==> src/rtl/tdm_audio_port.sv <==
// Master-mode 8-slot TDM port: bclk/fs generation, DAC serializer, ADC deserializer.
// Latency: outputs captured at frame start; inputs presented one clk after last rising bclk.
// Backpressure: none, free-running; DSP must consume audio_inputs within one frame.
module tdm_audio_port #(
  parameter int IO_WIDTH   = 24,
  parameter int SLOT_WIDTH = 32,
  parameter int BCLK_DIV   = 4
) (
  input  logic                clk,
  input  logic                reset_n,
  input  logic [IO_WIDTH-1:0] audio_outputs [0:7],
  output logic [IO_WIDTH-1:0] audio_inputs  [0:7],
  output logic                frame_strobe,
  output logic                tdm_bclk,
  output logic                tdm_fs,
  output logic                tdm_sdout,
  input  logic                tdm_sdin
);

  localparam int DW  = (BCLK_DIV > 1) ? $clog2(BCLK_DIV) : 1;
  localparam int BW  = $clog2(SLOT_WIDTH);
  localparam int BW1 = BW + 1;
  localparam int CW  = BW + 3;

  localparam logic [DW-1:0]  DIV_RISE = DW'(BCLK_DIV / 2 - 1);
  localparam logic [DW-1:0]  DIV_FALL = DW'(BCLK_DIV - 1);
  localparam logic [CW-1:0]  BIT_LAST = CW'(8 * SLOT_WIDTH - 1);
  localparam logic [BW1-1:0] IO_W     = BW1'(IO_WIDTH);
  localparam logic [BW-1:0]  IO_LAST  = BW'(IO_WIDTH - 1);

  logic [DW-1:0]       div;
  logic                rise_evt;
  logic                fall_evt;
  logic [CW-1:0]       bitcnt;
  logic [CW-1:0]       bitcnt_nxt;
  logic                frame_last;
  logic [2:0]          slot;
  logic [2:0]          slot_nxt;
  logic [BW-1:0]       bitpos;
  logic [BW-1:0]       bitpos_nxt;
  logic [IO_WIDTH-1:0] shadow      [0:7];
  logic [IO_WIDTH-1:0] shadow_nxt  [0:7];
  logic [IO_WIDTH-1:0] out_word;
  logic                sdout_nxt;
  logic [IO_WIDTH-1:0] in_shift;
  logic [IO_WIDTH-1:0] shift_nxt;
  logic                sample_en;
  logic [IO_WIDTH-1:0] in_buf      [0:7];
  logic [IO_WIDTH-1:0] in_buf_nxt  [0:7];

  assign rise_evt   = (div == DIV_RISE);
  assign fall_evt   = (div == DIV_FALL);
  assign frame_last = (bitcnt == BIT_LAST);
  assign slot       = bitcnt[CW-1 -: 3];
  assign bitpos     = bitcnt[BW-1:0];
  // Bit counter is a power of two wide, so the last bit wraps to 0 naturally.
  assign bitcnt_nxt = bitcnt + 1'b1;
  assign slot_nxt   = bitcnt_nxt[CW-1 -: 3];
  assign bitpos_nxt = bitcnt_nxt[BW-1:0];

  // Free-running bclk divider.
  always_ff @(posedge clk or negedge reset_n) begin
    if (!reset_n) begin
      div <= '0;
    end else if (fall_evt) begin
      div <= '0;
    end else begin
      div <= div + 1'b1;
    end
  end

  // Registered bit clock: rises on rise_evt, falls on fall_evt (50% duty).
  always_ff @(posedge clk or negedge reset_n) begin
    if (!reset_n) begin
      tdm_bclk <= 1'b0;
    end else if (rise_evt) begin
      tdm_bclk <= 1'b1;
    end else if (fall_evt) begin
      tdm_bclk <= 1'b0;
    end
  end

  // Next shadow and serial bit; the frame-start word comes straight from the
  // DSP array so slot 0 bit 0 is not a frame late.
  always_comb begin
    shadow_nxt = shadow;
    if (frame_last) begin
      shadow_nxt = audio_outputs;
    end
    out_word  = shadow_nxt[slot_nxt] << bitpos_nxt;
    sdout_nxt = ({1'b0, bitpos_nxt} < IO_W) && out_word[IO_WIDTH-1];
  end

  // Transmit side: advance bit position and launch fs/sdout on falling bclk.
  always_ff @(posedge clk or negedge reset_n) begin
    if (!reset_n) begin
      bitcnt    <= BIT_LAST;
      tdm_fs    <= 1'b0;
      tdm_sdout <= 1'b0;
      for (int k = 0; k < 8; k++) begin
        shadow[k] <= '0;
      end
    end else if (fall_evt) begin
      bitcnt    <= bitcnt_nxt;
      shadow    <= shadow_nxt;
      tdm_fs    <= (bitcnt_nxt == '0);
      tdm_sdout <= sdout_nxt;
    end
  end

  // Receive datapath: shift MSB-first, complete word lands in its slot buffer.
  always_comb begin
    shift_nxt  = (in_shift << 1) | IO_WIDTH'(tdm_sdin);
    sample_en  = rise_evt && ({1'b0, bitpos} < IO_W);
    in_buf_nxt = in_buf;
    if (rise_evt && (bitpos == IO_LAST)) begin
      in_buf_nxt[slot] = shift_nxt;
    end
  end

  // Receive side: sample sdin on rising bclk, publish the buffer at frame end.
  always_ff @(posedge clk or negedge reset_n) begin
    if (!reset_n) begin
      in_shift     <= '0;
      frame_strobe <= 1'b0;
      for (int k = 0; k < 8; k++) begin
        in_buf[k]       <= '0;
        audio_inputs[k] <= '0;
      end
    end else begin
      frame_strobe <= rise_evt && frame_last;
      in_buf       <= in_buf_nxt;
      if (sample_en) begin
        in_shift <= shift_nxt;
      end
      // Uses in_buf_nxt so a full-width last slot is not lost.
      if (rise_evt && frame_last) begin
        audio_inputs <= in_buf_nxt;
      end
    end
  end

endmodule

==> config.mk <==
export PLATFORM = asap7
export DESIGN_NAME = tdm_audio_port
export DESIGN_NICKNAME = d
export VERILOG_FILES = /design/src/rtl/tdm_audio_port.sv
export SDC_FILE = /design/constraint.sdc
export NUM_CORES = 1
export LEC_CHECK = 0
export ABC_AREA = 1
export BUFFER_PORTS_ARGS = -buffer_cell BUFx2_ASAP7_75t_R
export CAP_MARGIN = 20
export CORE_MARGIN = 1
export CORE_UTILIZATION = 64
export CORNER = WC
export DETAILED_ROUTE_END_ITERATION = 8
export PLACE_DENSITY = 0.88
export SYNTH_ARGS = -nofsm -noshare
export SYNTH_HDL_FRONTEND = slang
export SYNTH_SLANG_ARGS = --single-unit
==> constraint.sdc <==
# times in ps, capacitances in fF
create_clock -name clk -period 1380 [get_ports clk]
set_clock_uncertainty 20 [all_clocks]
set_input_delay 207 -clock clk [delete_from_list [all_inputs] [get_ports clk]]
set_output_delay 207 -clock clk [all_outputs]
set_load 1 [all_outputs]
==> parameters.txt, run 1 <==
Parameter                              Value

Run status
  Run status ... finished, final reports clean

Yosys
  Mapped Avg Cell Area ... 0.146 sq um
  Ys flop type ... DFFASRHQNx1_ASAP7_75t_R
  Top cell type's share of synthesized area ... 53.2%
  Ys async rst share ... between 90% and 100%
  Biggest area consumer among synthesized cells ... DFFASRHQNx1_ASAP7_75t_R
  Leading post-synthesis cells by instance count ... 633 x AO21x1_ASAP7_75t_R, 629 x NOR2x1_ASAP7_75t_R, 613 x DFFASRHQNx1_ASAP7_75t_R
  Top cells by area in the synthesized netlist ... DFFASRHQNx1_ASAP7_75t_R 53%, AO21x1_ASAP7_75t_R 13%, NOR2x1_ASAP7_75t_R 13%, AOI21x1_ASAP7_75t_R 3.9%, NAND2x1_ASAP7_75t_R 3.4%
  Synthesis-stage register bit count ... about 610
  Dominant cell by count in the synthesized netlist ... AO21x1_ASAP7_75t_R
  Summed instance area of the synthesized netlist ... 437 sq um
  Sequential-to-total area share from yosys stat ... a little over half
  YS warnings ... 1
  Cell count after synthesis ... ~3000
  Distinct cells, synth ... 30

Finish
  Multi-input logic area ... 173 sq um
  Area grow syn2layout ... 14.9%
  Inserted Diodes ... 0
  Share of cells above drive strength 1 ... 15.2%
  Filler cells ... 3364
  Final net count ... 4077
  Reg area ... 232 sq um

Worst hold path
  Worst hold path class ... input pin to async pin

Global routing
  Vias in the first global route ... 25800
  First-pass GRT wire length ... 14500 microns
  GRT Overall Usage ... 14.2%
  Pin count of the biggest net entering global routing ... 100
  Overall overflow remaining after global route ... 0

CTS
  Clk Latency, worst-skew pair ... 137 ps
  Hold buffers post-CTS ... 0
  Gates resized, CTS repair ... 0
  H-tree depth ... 2
  CTS Sinks ... between 600 and 700
  Clock tree root buffer cell ... BUFx8_ASAP7_75t_R
  Number of CTS-inserted buffers ... 35
  CTS tree ... built
  Clock-pin slew on the worst setup and hold paths ... 24 ps
  Largest buffer count on any clock path ... 3
  Number of setup buffers added after CTS ... 0

Drt
  Count of unresolved DRC violations after routing ... 0
  Number of vias in the routed layout ... just under 30000
  1st-pass router iterations ... 4
  Number of routed nets with antenna violations ... 0
  Wire per inst ... 2.29 microns
  Via density ... 7.11
  Iter 0 DRT Violations ... 1006
  Final Routed Wirelength ... 9480 microns

Timing
  Fin. Hold Viols ... 0
  Number of max-slew violations in the final report ... 0
  Max Clk Rate ... 936 MHz
  Relative slew slack ... 15.5%
  Setup repair after global routing missed its margin ... false
  Setup violations, final ... 0
  Min Clock Period, post-route ... 1068 ps
  Final clock period utilization by the worst path ... between 70 and 80%
  Summed negative setup slack over all endpoints ... 0 ps
  Worst Hold Slack ... 61.1 ps
  Worst-Margin Slew ... 270 ps

Worst setup path
  CP Data Required Time ... between 1000 and 1500 ps
  CP Max Fanout ... 81
  Type of the worst setup path ... register to register
  Worst setup path start ... bitcnt[0]$_DFFE_PN1P_
  Launch instance of the worst register-to-register path ... bitcnt[0]$_DFFE_PN1P_
  Type of origin of the critical path ... register
  Crit path capture type ... register
  Critical path arrival ... ~1100 ps

Power
  VDD IR max ... 0.832 mV
  Power per unit of standard cell area ... 1120 mW/mm^2
  Leakage power total ... 5570 nW

Placed design
  HPWL Detailed ... 6830 microns
  Final Wtd Congestion ... 0.574
  Port Buf Inserts ... 390

Die
  Site Rows ... between 90 and 100
  Die height ... ~28 microns
  Area of the placeable core ... about 680 sq um
  Die footprint ... 791 sq um
  Effective utilization at floorplan ... 64.6%
  Chip Width ... around 28 microns
  Count of boundary I/O pins ... 391

Flow run
  Maximum capacitance violations ... 0
power by group:
part,internal (mW),total [mW],switching (mW)
combinational,0.00711,0.0354,0.0241
clock,0.154,0.297,0.143
sequential,0.225,0.227,0.000822
worst max-delay path, cell delays in order (launching register included):
cell and delay [ps]:
DFFASRHQNx1_ASAP7_75t_R 164, NOR2x2_ASAP7_75t_R 77, NAND2x2_ASAP7_75t_R 114, NOR2x2_ASAP7_75t_R 137
BUFx2_ASAP7_75t_R 126, AND2x2_ASAP7_75t_R 129, BUFx5_ASAP7_75t_R 135, NOR2x1_ASAP7_75t_R 36
AO21x1_ASAP7_75t_R 33
worst paths after layout:
kind,end,depth (start not counted),slack [ps]
min,audio_inputs[152]$_DFFE_PN0P_,1,61
max,audio_inputs[80]$_DFFE_PN0P_,8,312
min reg2reg,div[0]$_DFF_PN0_,0,80
min in group clk,shadow[125]$_DFFE_PN0P_,2,78
max reg2reg,audio_inputs[80]$_DFFE_PN0P_,8,312
max in group asynchronous,bitcnt[3]$_DFFE_PN1P_,3,883
per-layer routing:
metal,global-route usage [%],vias to the layer above,wire [microns]
M1,-,10700,-
M2,34.1,15900,2990
M3,29.4,2610,4790
M4,3.73,300,1410
M5,2.88,0,298
M6,0,0,0
M7,0,-,0
stage by stage:
step                      cells  instance area [sq um]  power [mW]  utilization, %  worst slack (ps)
after floorplan            3608                    463       0.247               -               779
after global placement     4086                    487       0.267            72.1               359
after detailed placement   4086                    487       0.268            72.1               346
after CTS                  4147                    502       0.560            74.2               339
after global routing       4147                    502       0.575            74.2               296
final                      4147                    502       0.560            74.2               312
cells by family (layout without fill, tap and decap cells):
group	count (synthesis)	in the layout	synth area share (%)
other cells	1	613	0.0100
compound gates	950	950	21.1
xor+xnor	7	7	0.257
buf+inv	534	832	7.04
flops	613	613	53.2
simple gates	891	891	18.4
placed cells by master (no fill, tap or decap):
cell,n
AND2x2_ASAP7_75t_R,15
AND3x1_ASAP7_75t_R,38
AND4x1_ASAP7_75t_R,1
AO21x1_ASAP7_75t_R,633
AOI211x1_ASAP7_75t_R,11
AOI21x1_ASAP7_75t_R,147
BUFx10_ASAP7_75t_R,5
BUFx16f_ASAP7_75t_R,30
BUFx2_ASAP7_75t_R,415
BUFx3_ASAP7_75t_R,13
BUFx5_ASAP7_75t_R,9
BUFx6f_ASAP7_75t_R,5
BUFx8_ASAP7_75t_R,10
CKINVDCx11_ASAP7_75t_R,2
CKINVDCx6p67_ASAP7_75t_R,1
DFFASRHQNx1_ASAP7_75t_R,613
INVx1_ASAP7_75t_R,332
INVx2_ASAP7_75t_R,1
INVx3_ASAP7_75t_R,3
INVx4_ASAP7_75t_R,3
INVx5_ASAP7_75t_R,1
INVx6_ASAP7_75t_R,2
NAND2x1_ASAP7_75t_R,172
NAND2x2_ASAP7_75t_R,6
NAND3x1_ASAP7_75t_R,8
NAND3x2_ASAP7_75t_R,1
NOR2x1_ASAP7_75t_R,629
NOR2x2_ASAP7_75t_R,4
NOR3x1_ASAP7_75t_R,11
OA211x2_ASAP7_75t_R,1
OA21x2_ASAP7_75t_R,60
OAI21x1_ASAP7_75t_R,98
OR3x1_ASAP7_75t_R,6
TIEHIx1_ASAP7_75t_R,613
XOR2x2_ASAP7_75t_R,7
sequential cells by signal (all words and copies together) (netlist names):
register	flops
tdm_bclk	1
bitcnt	8
tdm_fs	1
frame_strobe	1
audio_inputs	192
in_shift	23
div	2
shadow	192
tdm_sdout	1
in_buf	192
cell type report:
cell class                      instances  share of cell area (%)
Clock buffer                           52                    2.55
Clock inverter                          9                   0.328
Tie cell                              613                    5.34
Inverter                              336                    2.96
Sequential cell                       613                    46.3
Tap cell                              241                    1.40
Multi-Input combinational cell       1848                    34.6
Timing Repair Buffer                  435                    6.53
Note: power is estimated with default switching activity, not from simulation.
==> run 2: changes to the inputs <==
==> config.mk (replaced) <==
export PLATFORM = asap7
export DESIGN_NAME = tdm_audio_port
export DESIGN_NICKNAME = d
export VERILOG_FILES = /design/src/rtl/tdm_audio_port.sv
export SDC_FILE = /design/constraint.sdc
export NUM_CORES = 1
export LEC_CHECK = 0
export ABC_AREA = 0
export BUFFER_PORTS_ARGS = -buffer_cell BUFx2_ASAP7_75t_R
export CAP_MARGIN = 20
export CORE_MARGIN = 1
export CORE_UTILIZATION = 59
export CORNER = WC
export DETAILED_ROUTE_END_ITERATION = 8
export PLACE_DENSITY = 0.82
export SYNTH_ARGS = -nofsm -noshare
export SYNTH_HDL_FRONTEND = slang
export SYNTH_SLANG_ARGS = --single-unit
==> constraint.sdc (replaced) <==
# times in ps, capacitances in fF
create_clock -name clk -period 1020 [get_ports clk]
set_clock_uncertainty 20 [all_clocks]
set_input_delay 153 -clock clk [delete_from_list [all_inputs] [get_ports clk]]
set_output_delay 153 -clock clk [all_outputs]
set_load 1 [all_outputs]
==> parameters.txt, run 2 <==
Parameter                              Value

Drt
  Number of vias in the routed layout ... approximately 29000
  Final Routed Wirelength ... 10100 microns
  Count of unresolved DRC violations after routing ... 0
  Via density ... 7.56
  Wire per inst ... 2.61 microns
  1st-pass router iterations ... 4
  Number of routed nets with antenna violations ... 0
  Iter 0 DRT Violations ... 1053

CTS
  CTS Sinks ... 613
  Largest buffer count on any clock path ... 3
  Clk Latency, worst-skew pair ... 136 ps
  Number of CTS-inserted buffers ... 34
  CTS tree ... built
  H-tree depth ... 2
  Gates resized, CTS repair ... 0
  Clock tree root buffer cell ... BUFx8_ASAP7_75t_R
  Clock-pin slew on the worst setup and hold paths ... 24 ps

Power
  Power per unit of standard cell area ... 1570 mW/mm^2
  Leakage power total ... around 5600 nW
  Seq pwr share ... between 40 and 50%
  Internal power ... 530 uW
  Sw Share ... roughly 29%
  Part of the total power dissipated in the clock network ... 53.6%
  VDD IR max ... 1.32 mV
  Switching Power ... 221 uW
  Proportion of power drawn by combinational gates ... 5.7%

Worst hold path
  Worst hold path class ... input pin to async pin

Timing
  Number of max-slew violations in the final report ... 0
  Min Clock Period, post-route ... 892 ps
  Final clock period utilization by the worst path ... a little under 90%
  Max Clk Rate ... about 1100 MHz
  Worst-Margin Slew ... about 280 ps
  Fin. Hold Viols ... 0
  Worst Setup Slack, final ... 128 ps
  Setup violations, final ... 0
  Setup repair after global routing missed its margin ... false
  Relative slew slack ... between 10 and 15%
  Worst Hold Slack ... 25.2 ps
  Summed negative setup slack over all endpoints ... 0 ps

Finish
  Inserted Diodes ... 0
  Reg area ... 232 sq um
  Final net count ... 3782
  Largest registers ranked by flip-flop count ... audio_inputs x192, in_buf x192, shadow x192
  Area grow syn2layout ... 15.8%
  Commonest cells after routing, fill and taps aside ... 613 x DFFASRHQNx1_ASAP7_75t_R, 613 x TIEHIx1_ASAP7_75t_R, 432 x BUFx2_ASAP7_75t_R
  Final standard cell count with taps included and fillers excluded ... 3857
  Multi-input logic area ... 157 sq um
  Final core occ ... 68.8%
  Share of cells above drive strength 1 ... a little under a fifth
  Filler cells ... between 3000 and 4000

Yosys
  Top cell type's share of synthesized area ... 55.8%
  Biggest area consumer among synthesized cells ... DFFASRHQNx1_ASAP7_75t_R
  Ys async rst share ... 100%
  Sequential-to-total area share from yosys stat ... 55.8%
  Distinct cells, synth ... 36
  Cell count after synthesis ... 2712
  Mapped Avg Cell Area ... 0.154 sq um
  Dominant cell by count in the synthesized netlist ... DFFASRHQNx1_ASAP7_75t_R
  Top cells by area in the synthesized netlist ... DFFASRHQNx1_ASAP7_75t_R 56%, AO21x1_ASAP7_75t_R 8.9%, NOR2x1_ASAP7_75t_R 8.0%, AOI21x1_ASAP7_75t_R 5.9%, AND3x1_ASAP7_75t_R 5.3%
  YS warnings ... 1
  Ys flop type ... DFFASRHQNx1_ASAP7_75t_R
  Summed instance area of the synthesized netlist ... 416 sq um
  Synthesis-stage register bit count ... 613
  Leading post-synthesis cells by instance count ... 613 x DFFASRHQNx1_ASAP7_75t_R, 425 x AO21x1_ASAP7_75t_R, 379 x NOR2x1_ASAP7_75t_R

Die
  Chip Width ... 28.6 microns
  Count of boundary I/O pins ... ~390
  Effective utilization at floorplan ... 59.4%
  Die height ... around 29 microns
  Die footprint ... between 800 and 900 sq um
  Area of the placeable core ... ~700 sq um
  Site Rows ... 98

Worst setup path
  Reg2Reg Capture Point ... tdm_sdout$_DFFE_PN0P_
  Number of gates on the worst path with buffers counted ... 11
  FF-to-FF path depth ... 11
  Type of origin of the critical path ... register
  Critical path arrival ... approximately 1000 ps
  Slowest-stage cell, CP ... OR5x1_ASAP7_75t_R
  Largest stage delay on the critical path ... between 100 and 150 ps
  Register-to-register setup slack ... between 100 and 150 ps
  Launch instance of the worst register-to-register path ... bitcnt[1]$_DFFE_PN1P_
  Worst setup path start ... bitcnt[1]$_DFFE_PN1P_
  Kind of cell adding the most delay to the critical path ... simple AND/OR/NAND/NOR gates
  Type of the worst setup path ... register to register
  CP bufs+invs ... 2
  CP Max Fanout ... 16
  CP Data Required Time ... approximately 1100 ps
  Crit path capture type ... register
  List of cells traversed by the critical path ... OR5x1, BUFx2, NAND2x1, BUFx2, NAND2x1, AO222x2, AO32x1, OA31x2, OR4x1, AND5x1, OR4x1
  Timing endpoint of the critical path ... tdm_sdout$_DFFE_PN0P_

Global routing
  First-pass GRT wire length ... 15100 microns
  Overall overflow remaining after global route ... 0
  GRT Overall Usage ... 14.4%
  Pin count of the biggest net entering global routing ... 76
  Vias in the first global route ... between 20000 and 30000

Placed design
  Port Buf Inserts ... 390
  Worst Setup Slack post-DPL ... between 150 and 200 ps
  HPWL Detailed ... 7270 microns
  Total instance count after detailed placement ... ~3800
  Final Wtd Congestion ... slightly above 0.6

Run status
  Run status ... finished, final reports clean

Flow run
  Maximum capacitance violations ... 0
==> run 2: area by class of cell <==
class / count / share of cell area [%]
Clock inverter: 7 / 0.245
Inverter: 245 / 2.22
Timing Repair Buffer: 451 / 7.06
Multi-Input combinational cell: 1629 / 32.5
Tap cell: 246 / 1.49
Tie cell: 613 / 5.56
Clock buffer: 53 / 2.77
Sequential cell: 613 / 48.2
==> run 2: metrics by stage <==
| step | total power, mW | cell area [sq um] |
|---|---|---|
| floorplan | 0.332 | 443 |
| global placement | 0.357 | 468 |
| detailed placement | 0.357 | 468 |
| CTS | 0.756 | 482 |
| global route | 0.776 | 482 |
| finish | 0.757 | 482 |
==> run 2: power groups by stage <==
| stage | sequential, mW | clock, mW | combinational (mW) |
|---|---|---|---|
| floorplan | 0.312 | 0 | 0.0194 |
| global placement | 0.316 | 0 | 0.0416 |
| detailed placement | 0.316 | 0 | 0.0417 |
| CTS | 0.308 | 0.406 | 0.0418 |
| global route | 0.308 | 0.423 | 0.0458 |
| finish | 0.308 | 0.406 | 0.0428 |
==> run 2: kinds of logic after synthesis <==
family,share of synthesized area [%]
AO/OA/AOI/OAI,19.9
XOR/XNOR,0.424
other,0.0105
buffers and inverters,6.55
AND/OR/NAND/NOR,17.3
flip-flops,55.8
==> run 2: layer usage <==
| metal | up-vias | wire length [microns] | GRT usage [%] |
|---|---|---|---|
| M1 | 10100 | - | - |
| M2 | 15900 | 3160 | 33.6 |
| M3 | 2778 | 5090 | 29.9 |
| M4 | 382 | 1370 | 3.76 |
| M5 | 8 | 443 | 3.91 |
| M6 | 0 | 3 | 0 |
| M7 | - | 0 | 0 |
==> run 2: worst min path at each step <==
stage | slack [ps] | end | start
floorplan | 47 | div[0]$_DFF_PN0_ | div[0]$_DFF_PN0_
global route | 19 | shadow[106]$_DFFE_PN0P_ | audio_outputs[106]
finish | 25 | audio_inputs[130]$_DFFE_PN0P_ | reset_n
global placement | 59 | in_buf[160]$_DFF_PN0_ | in_buf[160]$_DFF_PN0_
CTS | 12 | audio_inputs[130]$_DFFE_PN0P_ | reset_n
detailed placement | 60 | in_buf[51]$_DFF_PN0_ | in_buf[51]$_DFF_PN0_
==> run 2: what timing repair did <==
action,4_1_cts,5_1_grt
endpoints found under the setup margin,0,0
hold buffers,0,1
setup buffers,0,0
hold endpoints to repair,0,2
==> run 3: changes to the inputs <==
--- a/config.mk
+++ b/config.mk
@@ -7,7 +7,6 @@
 export LEC_CHECK = 0
 export ABC_AREA = 0
 export BUFFER_PORTS_ARGS = -buffer_cell BUFx2_ASAP7_75t_R
-export CAP_MARGIN = 20
 export CORE_MARGIN = 1
 export CORE_UTILIZATION = 59
 export CORNER = WC
==> constraint.sdc (replaced) <==
# times in ps, capacitances in fF
create_clock -name clk -period 1020 [get_ports clk]
set_clock_uncertainty 20 [all_clocks]
set_input_delay 102 -clock clk [delete_from_list [all_inputs] [get_ports clk]]
set_output_delay 102 -clock clk [all_outputs]
set_load 1 [all_outputs]
==> parameters.txt, run 3 (synthesis gave the netlist of run 2 again) <==
Parameter                              Value

Run status
  Run status ... finished, final reports clean

Finish
  Commonest cells after routing, fill and taps aside ... 730 x BUFx2_ASAP7_75t_R, 613 x DFFASRHQNx1_ASAP7_75t_R, 613 x TIEHIx1_ASAP7_75t_R
  Final net count ... approximately 4100
  Commonest non-fill, non-tap cell in the layout ... BUFx2_ASAP7_75t_R
  Largest registers ranked by flip-flop count ... audio_inputs x192, in_buf x192, shadow x192
  Filler cells ... 3251
  Multi-input logic area ... 157 sq um
  Area grow syn2layout ... 21.1%
  Final standard cell count with taps included and fillers excluded ... 4158
  Inserted Diodes ... 0
  Final core occ ... a little under three quarters
  Reg area ... 232 sq um
  Share of cells above drive strength 1 ... 25.4%

Worst setup path
  Register-to-register setup slack ... 109 ps
  Largest stage delay on the critical path ... 150 ps
  Type of origin of the critical path ... register
  CP Data Required Time ... roughly 1100 ps
  Kind of cell adding the most delay to the critical path ... simple AND/OR/NAND/NOR gates
  Reg2Reg Capture Point ... tdm_sdout$_DFFE_PN0P_
  Crit path capture type ... register
  Slowest-stage cell, CP ... OR5x1_ASAP7_75t_R
  Critical path arrival ... 1018 ps
  Launch instance of the worst register-to-register path ... bitcnt[1]$_DFFE_PN1P_
  FF-to-FF path depth ... 11
  Type of the worst setup path ... register to register
  CP Max Fanout ... 16
  List of cells traversed by the critical path ... OR5x1, BUFx2, NAND2x1, BUFx2, NAND2x1, AO222x2, AO32x1, OA31x2, OR4x1, AND5x1, OR4x1
  CP bufs+invs ... 2

CTS
  Number of CTS-inserted buffers ... 34
  Gates resized, CTS repair ... 0
  Clock-pin slew on the worst setup and hold paths ... 25 ps
  CTS Sinks ... 613
  H-tree depth ... 2
  Clk Latency, worst-skew pair ... 141 ps
  Clock tree root buffer cell ... BUFx8_ASAP7_75t_R
  Largest buffer count on any clock path ... 3
  CTS tree ... built

Power
  Leakage power total ... 5840 nW
  VDD IR max ... ~1.5 mV
  Total power after layout ... 764 uW
  Proportion of power drawn by combinational gates ... 7.7%
  Switching Power ... approximately 230 uW
  Part of the total power dissipated in the clock network ... 52.0%
  Sw Share ... 30.6%
  Seq pwr share ... between 40% and 50%
  Internal power ... 525 uW
  Power per unit of standard cell area ... 1520 mW/mm^2

Global routing
  Vias in the first global route ... 27900
  First-pass GRT wire length ... 16000 microns
  GRT Overall Usage ... 15.3%
  Overall overflow remaining after global route ... 0
  Pin count of the biggest net entering global routing ... 90

Placed design
  Final Wtd Congestion ... 0.647
  Port Buf Inserts ... 390
  HPWL Detailed ... 7210 microns
  Total instance count after detailed placement ... 3798

Drt
  Number of vias in the routed layout ... slightly above 30000
  Count of unresolved DRC violations after routing ... 0
  Via density ... 7.49
  Number of routed nets with antenna violations ... 0
  Wire per inst ... 2.58 microns
  Final Routed Wirelength ... around 11000 microns
  1st-pass router iterations ... 4
  Iter 0 DRT Violations ... ~1100

Timing
  Max Clk Rate ... 1100 MHz
  Number of max-slew violations in the final report ... 0
  Worst-Margin Slew ... 293 ps
  Setup violations, final ... 0
  Relative slew slack ... 8.43%
  Min Clock Period, post-route ... 911 ps
  Final clock period utilization by the worst path ... between 80% and 90%
  Fin. Hold Viols ... 0
  Summed negative setup slack over all endpoints ... 0 ps
  Setup repair after global routing missed its margin ... false

Worst hold path
  Worst hold path class ... input pin to register
  Worst Hold Depth ... 3
  Min-Delay Startpoint ... audio_outputs[55]
  Sink of the worst hold path ... shadow[55]$_DFFE_PN0P_

Die
  Area of the placeable core ... roughly 700 sq um
  Chip Width ... ~29 microns
  Die height ... 28.6 microns
  Die footprint ... 816 sq um
  Site Rows ... 98
  Count of boundary I/O pins ... 391
  Effective utilization at floorplan ... 59.4%

Flow run
  Maximum capacitance violations ... 0
run 3: worst max-delay path by stage:
stage,start,endpoint,cells past startpoint
after global placement,bitcnt[1]$_DFFE_PN1P_,tdm_sdout$_DFFE_PN0P_,11
after global routing,bitcnt[1]$_DFFE_PN1P_,tdm_sdout$_DFFE_PN0P_,11
after CTS,bitcnt[1]$_DFFE_PN1P_,tdm_sdout$_DFFE_PN0P_,11
after detailed placement,bitcnt[1]$_DFFE_PN1P_,tdm_sdout$_DFFE_PN0P_,11
after floorplan,bitcnt[3]$_DFFE_PN1P_,tdm_sdout$_DFFE_PN0P_,13
final,bitcnt[1]$_DFFE_PN1P_,tdm_sdout$_DFFE_PN0P_,11
run 3: metal layers:
metal  track usage [%]  routed length (microns)
M7                   0                        0
M4                4.10                     1530
M6                   0                        6
M3                32.5                     5580
M5                3.81                      430
M2                34.5                     3170
run 3: power by group through the flow:
stage / clock [mW] / sequential, mW / combinational (mW)
after global placement: 0 / 0.316 / 0.0415
after floorplan: 0 / 0.312 / 0.0194
after CTS: 0.397 / 0.308 / 0.0557
after global routing: 0.414 / 0.308 / 0.0623
final: 0.397 / 0.308 / 0.0591
after detailed placement: 0 / 0.316 / 0.0417
run 3: final cells by class:
class | count | share of cell area [%]
clock buffers | 44 | 2.36
clock inverters | 15 | 0.445
inverters | 245 | 2.12
multi-input cells | 1629 | 31.1
flip-flops and latches | 613 | 46.1
well taps | 246 | 1.42
tie cells | 613 | 5.32
repair buffers | 753 | 11.2
run 3: worst reg2reg max path, delay by kind of cell (launching register included):
family	cells	stage delay (ps)
buffers and inverters	2	178
and+or+nand+nor	6	415
DFF	1	139
AOI/OAI and AO/OA	3	153
run 3: repair_timing:
action	CTS	global route
setup buffers	0	0
hold endpoints to repair	263	22
hold buffers	279	22
run 3: per-stage QoR:
step                cell area [sq um]  worst slack (ps)  hold slack [ps]
global route                      504               110            -1.11
finish                            504               109             3.33
floorplan                         443               324             39.2
global placement                  468               154             59.3
CTS                               503               133           0.0136
detailed placement                468               136             60.2
